--- src/rtl/des_sbox_engine.sv ---
// Iterative DES S-box substitution: evaluates LANES of the eight S-boxes per clock.
// Define DES_SBOX_OUT_PERM_EN to apply the DES P permutation to o_vector.
module des_sbox_engine #(
  parameter int LANES = 2
) (
  input  logic        i_clk,
  input  logic        i_rst,
  input  logic [47:0] i_vector,
  input  logic        i_valid,
  output logic        o_ready,
  output logic [31:0] o_vector,
  output logic        o_valid,
  input  logic        i_ready
);

  localparam int GROUPS = 8 / LANES;
  localparam int CNT_W  = (GROUPS > 1) ? $clog2(GROUPS) : 1;

  if (LANES != 1 && LANES != 2 && LANES != 4 && LANES != 8) begin : g_bad_lanes
    $error("des_sbox_engine: LANES must be 1, 2, 4 or 8");
  end

  // Each table is 64 nibbles, row-major (row = {b5,b0}, column = b[4:1]), first entry in the MSBs.
  localparam logic [255:0] SBOX_TBL [8] = '{
    256'hE4D12FB83A6C5907_0F74E2D1A6CB9538_41E8D62BFC973A50_FC8249175B3EA06D,
    256'hF18E6B34972DC05A_3D47F28EC01A69B5_0E7BA4D158C6932F_D8A13F42B67C05E9,
    256'hA09E63F51DC7B428_D709346A285ECBF1_D6498F30B12C5AE7_1AD069874FE3B52C,
    256'h7DE3069A1285BC4F_D8B56F03472C1AE9_A690CB7DF13E5284_3F06A1D8945BC72E,
    256'h2C417AB6853FD0E9_EB2C47D150FA3986_421BAD78F9C5630E_B8C71E2D6F09A453,
    256'hC1AF92680D34E75B_AF427C9561DE0B38_9EF528C3704A1DB6_432C95FABE17608D,
    256'h4B2EF08D3C975A61_D0B7491AE35C2F86_14BDC37EAF680592_6BD814A7950FE23C,
    256'hD2846FB1A93E50C7_1FD8A374C56B0E92_7B419CE206ADF358_21E74A8DFC90356B
  };

  function automatic logic [3:0] sbox_lookup(input logic [2:0] box, input logic [5:0] b);
    int idx;
    idx = int'({b[5], b[0], b[4:1]});
    return SBOX_TBL[box][255 - 4*idx -: 4];
  endfunction

  typedef enum logic [1:0] {IDLE, BUSY, DONE} state_t;

  state_t             state_q, state_d;
  logic [CNT_W-1:0]   cnt_q, cnt_d;
  logic [47:0]        in_q, in_d;
  logic [31:0]        res_q, res_d;
  logic [31:0]        out_q, out_d;
  logic               valid_q, valid_d;
  logic               ready_q, ready_d;

  logic [2:0]         box_sel  [LANES];
  logic [3:0]         lane_nib [LANES];
  logic [31:0]        res_merged;
  logic [31:0]        result_out;

  for (genvar gi = 0; gi < LANES; gi++) begin : g_lane
    logic [5:0] chunk;
    assign box_sel[gi]  = 3'(int'(cnt_q) * LANES + gi);
    assign chunk        = in_q[47 - 6*int'(box_sel[gi]) -: 6];
    assign lane_nib[gi] = sbox_lookup(box_sel[gi], chunk);
  end

  // Current group's nibbles overlaid on the partial result, so the last group feeds o_vector directly.
  always_comb begin
    res_merged = res_q;
    for (int l = 0; l < LANES; l++) begin
      res_merged[(7 - int'(box_sel[l]))*4 +: 4] = lane_nib[l];
    end
  end

`ifdef DES_SBOX_OUT_PERM_EN
  localparam int P_TBL [32] = '{16, 7, 20, 21, 29, 12, 28, 17, 1, 15, 23, 26, 5, 18, 31, 10,
                                2, 8, 24, 14, 32, 27, 3, 9, 19, 13, 30, 6, 22, 11, 4, 25};

  function automatic logic [31:0] p_perm(input logic [31:0] x);
    logic [31:0] y;
    for (int i = 0; i < 32; i++) begin
      y[31 - i] = x[32 - P_TBL[i]];
    end
    return y;
  endfunction

  assign result_out = p_perm(res_merged);
`else
  assign result_out = res_merged;
`endif

  always_comb begin
    state_d = state_q;
    cnt_d   = cnt_q;
    in_d    = in_q;
    res_d   = res_q;
    out_d   = out_q;
    valid_d = valid_q;
    case (state_q)
      IDLE: begin
        if (i_valid && ready_q) begin
          in_d    = i_vector;
          cnt_d   = '0;
          state_d = BUSY;
        end
      end
      BUSY: begin
        res_d = res_merged;
        if (cnt_q == CNT_W'(GROUPS - 1)) begin
          out_d   = result_out;
          valid_d = 1'b1;
          cnt_d   = '0;
          state_d = DONE;
        end else begin
          cnt_d = cnt_q + 1'b1;
        end
      end
      DONE: begin
        if (i_ready) begin
          valid_d = 1'b0;
          state_d = IDLE;
        end
      end
      default: state_d = IDLE;
    endcase
    ready_d = (state_d == IDLE);
  end

  always_ff @(posedge i_clk or posedge i_rst) begin
    if (i_rst) begin
      state_q <= IDLE;
      cnt_q   <= '0;
      in_q    <= '0;
      res_q   <= '0;
      out_q   <= '0;
      valid_q <= 1'b0;
      ready_q <= 1'b0;
    end else begin
      state_q <= state_d;
      cnt_q   <= cnt_d;
      in_q    <= in_d;
      res_q   <= res_d;
      out_q   <= out_d;
      valid_q <= valid_d;
      ready_q <= ready_d;
    end
  end

  assign o_ready  = ready_q;
  assign o_valid  = valid_q;
  assign o_vector = out_q;

endmodule

--- config.mk ---
export PLATFORM = asap7
export DESIGN_NAME = des_sbox_engine
export DESIGN_NICKNAME = d
export VERILOG_FILES = /design/src/rtl/des_sbox_engine.sv
export SDC_FILE = /design/constraint.sdc
export NUM_CORES = 1
export LEC_CHECK = 0
export ABC_CLOCK_PERIOD_IN_PS = 955
export CAP_MARGIN = 5
export CORE_ASPECT_RATIO = 0.9
export CORE_MARGIN = 1
export CORE_UTILIZATION = 60
export CORNER = TC
export CTS_CLUSTER_DIAMETER = 50
export DETAILED_ROUTE_END_ITERATION = 10
export DONT_BUFFER_PORTS = 1
export PLACE_DENSITY = 0.81
export SLEW_MARGIN = 5
export SYNTH_ARGS = -nofsm -noshare
export SYNTH_HDL_FRONTEND = slang
export SYNTH_SLANG_ARGS = --single-unit
export TNS_END_PERCENT = 1
--- constraint.sdc ---
# times in ps, capacitances in fF
create_clock -name i_clk -period 955 [get_ports i_clk]
set_clock_uncertainty 15 [all_clocks]
set_input_delay 0 -clock i_clk [delete_from_list [all_inputs] [get_ports i_clk]]
set_output_delay 0 -clock i_clk [all_outputs]
set_load 1 [all_outputs]
==> results of run 1 <==
==> worst max path at each step <==
stage	from	to	slack, ps
CTS	cnt_q[0]	o_vector[4]	329
finish	cnt_q[0]	o_vector[4]	308
global placement	cnt_q[0]	o_vector[6]	337
detailed placement	cnt_q[0]	o_vector[6]	331
floorplan	cnt_q[0]	o_vector[5]	536
global route	cnt_q[0]	o_vector[7]	304
==> final cells by class <==
class / count / area share (%)
clock buffer: 11 / 0.8209
clock inverter: 4 / 0.5232
inverter: 65 / 1.813
multi-input combinational: 793 / 53.03
sequential: 110 / 25.80
tap: 106 / 1.912
tie: 110 / 2.977
timing repair buffer: 289 / 13.13
==> through the flow <==
stage | hold slack, ps | std cells | setup slack (ps) | utilization [%]
4_1_cts | -21.61 | 1448 | 328.8 | 69.38
2_1_floorplan | -4.327 | 1177 | 535.6 | -
6_report | 3.607 | 1488 | 308.0 | 70.66
5_1_grt | 1.169 | 1488 | 304.3 | 70.66
3_5_place_dp | -4.139 | 1190 | 331.1 | 60.69
3_3_place_gp | -4.267 | 1190 | 337.1 | 60.69
==> logic make-up (layout without fill, tap and decap cells) <==
| family | Yosys count | in the layout | share of synthesized area [%] |
|---|---|---|---|
| adders and majority gates | 1 | 1 | 0.09431 |
| and+or+nand+nor | 375 | 375 | 24.69 |
| AOI/OAI and AO/OA | 417 | 417 | 36.81 |
| buffers and inverters | 164 | 369 | 8.404 |
| DFF | 110 | 110 | 29.97 |
| other | 1 | 110 | 0.03144 |
==> placed cells by master, fill, tap and decap left out, types with 49 or more instances in the layout <==
cell	count
NAND2x1	113
AND2x2	67
BUFx2	283
OA21x2	112
OR3x1	49
TIEHIx1	110
OA211x2	71
INVx1	62
AO21x1	69
DFFASRHQNx1	110
==> worst reg2reg max path, delay by kind of cell (launching register included) <==
| kind | cells | stage delay, ps |
|---|---|---|
| and+or+nand+nor | 4 | 223 |
| AOI/OAI and AO/OA | 4 | 214 |
| DFF | 1 | 119 |
| buffers and inverters | 1 | 73 |
==> state kept, by name, indices dropped and copies added (netlist names) <==
name,flops
o_ready,1
o_valid,1
in_q,48
state_q,2
o_vector,32
cnt_q,2
res_q,24
==> timing repair <==
action | in CTS | in global routing
gates resized for setup | 0 | 0
hold buffers | 243 | 40
hold endpoints to repair | 97 | 22
setup buffers | 0 | 0
==> metal layers <==
metal	routed length [um]	part of all wire [%]
M6	2	0.050
M7	0	0
M2	1168	29
M3	2000	50
M4	792	20
M5	62	1.5
==> qor.txt, run 1 <==
TritonCTS buffer count: 9
H-tree depth: 3
Worst R2R End: o_vector[4]
Worst Setup Start Kind: register
CTS tree: built
footprint of the multi-input gates: 85.70 um^2
DRC viols: 0
Buf/Inv on CP: 1
Placed Area: 138.8 um^2
worst reg-to-reg path cell count: 9
most frequent cell on the critical path: OR3x1
slowest CP cell: DFFASRHQNx1
Starting Density: 60.83%
r2r setup slk: 308 ps
Yosys Warn Count: 1
#FFs+latches synth: 110
crit path capture type: register
count leader, synth: NAND2x1
Die ar.: 296.9 um^2
GPL Wtd Cong: 0.6452
Hold Path End: in_q[9]
GRT M2 Usage: 37.01%
Worst EP arrival: 698 ps
Worst slew margin: 25.17%
Core Rows: 53
DP Wirelength: 2348 um
global route hottest layer: M2
RSZ-0062 raised after global routing: no
register area: 41.70 um^2
leading register cell type out of synthesis: DFFASRHQNx1
GRT M4 Usage: 5.130%
routed via count: 12660
Max Slew Vio Count: 0
Synth area leaders: DFFASRHQNx1 30%, OA21x2 8.2%, NAND2x1 7.1%
clk buf depth: 2
GRT Total Usage: 15.53%
total grt overflow: 0
final instance area: 161.6 um^2
data required time of the critical path: 1006 ps
die height: 16.45 um
CP max stage delay: 119 ps
Final Hold Viols: 0
clock latency on the worst-skew pair: 71 ps
number of global-route vias before repair: 10720
I/O Pins: 86
Final min period: 647.0 ps
max_cap viols: 0
ANT cells: 0
Synth area leader: DFFASRHQNx1
final setup violation count: 0
mapped cell area: 139.1 um^2
hold depth: 6
core area: 228.7 um^2
hold wc startpoint: i_vector[9]
crit path kind: register to register
Routed Wire Length: 4026 um
post-synthesis cell type count: 50
NumNets Final: 1430
Crit path max-delay family: compound AO/OA/AOI/OAI gates
Critical R2R Launch: cnt_q[0]
Avg Cell Area, Syn: 0.1303 um^2
clock sinks: 110
Mapped Cells: 1068
asr flop ratio synth: 100.0%
M3 usage: 31.69%
layout cell share with drive strength beyond 1: 46.02%
CP Cell Sequence: BUFx6f, OR3x1, OA31x2, NAND2x1, OA222x2, OR3x1, AO33x2, OR3x1, AO21x1
Yosys top cell area share: 29.97%
first-pass GRT wire length: 5905 um
worst hold path type: input pin to register
clk root buf: BUFx4
Routed WL per cell: 2.706 um
vias per cell: 8.507
status: completed
final setup TNS: 0 ps
fmax: 1546 MHz
Worst-Margin Slew: 239.4 ps
final cycle utilization of the critical path: 67.75%
Layout area overhead: 16.16%
die width: 18.05 um
Crit path depth: 9
largest net degree at the start of global routing: 76
crit path max fanout: 72
DRT Pass-1 Iters: 4
initial DRC count: 459
Filler Cell Count: 1047
Buffers on Ports: 0
Worst-path clk slew: 33 ps
Post-DRT Antenna Nets: 0
top cells by count, synth: 113 x NAND2x1, 112 x OA21x2, 110 x DFFASRHQNx1, 71 x BUFx2, 71 x OA211x2
post-synthesis sequential area ratio: 29.97%
Power of run 1 is left out: the tool's default activity adds up to more than one toggle a clock period on the data nets, which glitch-free logic cannot reach.
==> run 2, diff against run 1 <==
--- a/config.mk
+++ b/config.mk
@@ -5,16 +5,16 @@
 export SDC_FILE = /design/constraint.sdc
 export NUM_CORES = 1
 export LEC_CHECK = 0
-export ABC_CLOCK_PERIOD_IN_PS = 955
+export ABC_CLOCK_PERIOD_IN_PS = 570
 export CAP_MARGIN = 5
 export CORE_ASPECT_RATIO = 0.9
 export CORE_MARGIN = 1
-export CORE_UTILIZATION = 60
+export CORE_UTILIZATION = 58
 export CORNER = TC
 export CTS_CLUSTER_DIAMETER = 50
 export DETAILED_ROUTE_END_ITERATION = 10
 export DONT_BUFFER_PORTS = 1
-export PLACE_DENSITY = 0.81
+export PLACE_DENSITY = 0.82
 export SLEW_MARGIN = 5
 export SYNTH_ARGS = -nofsm -noshare
 export SYNTH_HDL_FRONTEND = slang
==> constraint.sdc (replaced) <==
# times in ps, capacitances in fF
create_clock -name i_clk -period 570 [get_ports i_clk]
set_clock_uncertainty 15 [all_clocks]
set_input_delay 0 -clock i_clk [delete_from_list [all_inputs] [get_ports i_clk]]
set_output_delay 0 -clock i_clk [all_outputs]
set_load 1 [all_outputs]
==> run 2 against run 1 <==
Non-clock buffer count is 11 higher. Via count grew 1.3%. Wire length up 0.89%. Cell count rose by 0.87%. Sequential share of layout area fell by 0.21 points. Critical path depth increased by 1. Die area increased by 3.0%. Critical endpoint is now o_vector[6].
==> qor.txt, run 2 (synthesis gave the netlist of run 1 again) <==
postcts setup bufs: 0
largest net degree at the start of global routing: 111
commonest non-fill, non-tap cell in the layout: BUFx2
I/O Pins: 86
Worst EP arrival: 568 ps
final instance area: 162.9 um^2
die width: 18.33 um
final setup TNS: 0 ps
DP Wirelength: 2400 um
Worst-path clk slew: 36 ps
crit path capture type: register
Starting Density: 58.71%
H-tree depth: 3
crit path max fanout: 46
max reg flops: 48
DRC viols: 0
vias per cell: 8.546
number of global-route vias before repair: 11000
CP max stage delay: 86 ps
CTS tree: built
Placed Area: 140.6 um^2
Worst Setup Start Kind: register
Final Hold Viols: 0
ANT cells: 0
Die ar.: 305.9 um^2
data required time of the critical path: 605 ps
first-pass GRT wire length: 5993 um
layout cell share with drive strength beyond 1: 46.45%
CP Cell Sequence: BUFx3, OR3x1, OA31x2, NAND2x1, BUFx3, AO32x1, AO221x1, AO21x1, AO32x1, OAI21x1
Final min period: 533.6 ps
total grt overflow: 0
Post-DRT Antenna Nets: 0
worst hold path type: input pin to register
clk buf depth: 2
final setup violation count: 0
clock latency on the worst-skew pair: 72 ps
max_cap viols: 0
Max Slew Vio Count: 0
Core Rows: 54
footprint of the multi-input gates: 85.70 um^2
RSZ-0062 raised after global routing: no
Biggest register: in_q
crit path kind: register to register
NumNets Final: 1441
DRT Pass-1 Iters: 5
Filler Cell Count: 1039
TritonCTS buffer count: 9
fmax: 1874 MHz
clk root buf: BUFx4
Buffers on Ports: 0
fin worst setup slack: 36.44 ps
Routed Wire Length: 4062 um
status: completed
die height: 16.69 um
Layout area overhead: 17.09%
final cycle utilization of the critical path: 93.61%
clock sinks: 110
GPL Wtd Cong: 0.6525
slowest CP cell: DFFASRHQNx1
most frequent cells in the layout: 276 x BUFx2, 113 x NAND2x1, 112 x OA21x2
Util after Layout: 68.75%
core area: 237.0 um^2
register area: 41.70 um^2
Worst slew margin: 31.47%
Post-Place Setup Slack: 51.80 ps
GRT Total Usage: 15.01%
Worst-Margin Slew: 219.3 ps
Routed WL per cell: 2.706 um
initial DRC count: 566
routed via count: 12830
==> run 2: cell types whose count changed in the layout (fill, tap and decap cells not counted) <==
| cell | change |
|---|---|
| BUFx2 | -7 |
| BUFx10 | -1 |
| BUFx3 | +13 |
| INVx4 | +1 |
| INVx3 | +1 |
| BUFx6f | +4 |
| BUFx8 | +1 |
| INVx5 | -1 |
==> run 2: what timing repair did <==
item,CTS,global route
setup endpoints to repair,0,0
hold endpoints to repair,163,19
hold buffers,246,31
==> run 2: critical path, delay by kind of cell (launching register included) <==
family / cells / cell delay (ps)
and+or+nand+nor: 2 / 50
DFF: 1 / 86
buffers and inverters: 2 / 120
AOI/OAI and AO/OA: 6 / 227
==> run 2: routing by layer <==
| layer | track usage, % | vias to the layer above | routed length [um] |
|---|---|---|---|
| M1 | - | 4423 | - |
| M3 | 30.83 | 1578 | 2025 |
| M5 | 2.298 | 2 | 86 |
| M2 | 34.66 | 6710 | 1195 |
| M6 | 0 | 0 | 0 |
| M4 | 5.451 | 114 | 754 |
| M7 | 0 | - | 0 |
==> run 2: cell type report <==
| type | count | area share (%) |
|---|---|---|
| clock buffers | 10 | 0.6891 |
| clock inverters | 5 | 0.5549 |
| inverters | 65 | 1.799 |
| multi-input cells | 793 | 52.60 |
| flip-flops and latches | 110 | 25.60 |
| well taps | 108 | 1.933 |
| tie cells | 110 | 2.953 |
| repair buffers | 300 | 13.87 |
==> run 2: stage by stage <==
step	instances	hold slack (ps)
floorplan	1177	-4.327
global placement	1209	-4.274
detailed placement	1209	-4.141
CTS	1470	-20.30
global route	1501	-0.04974
finish	1501	0.6861
==> run 2: final timing paths <==
check,from,end,slack [ps],cells past startpoint
max,cnt_q[0],o_vector[6],36,10
max in group asynchronous,i_rst,in_q[31],454,7
min reg2reg,res_q[20],o_vector[20],52,2
min in group asynchronous,i_rst,o_vector[14],12,7
min,i_vector[44],in_q[44],0.7,6
max reg2reg,cnt_q[0],o_vector[6],36,10
Power of run 2 is left out for the same reason.
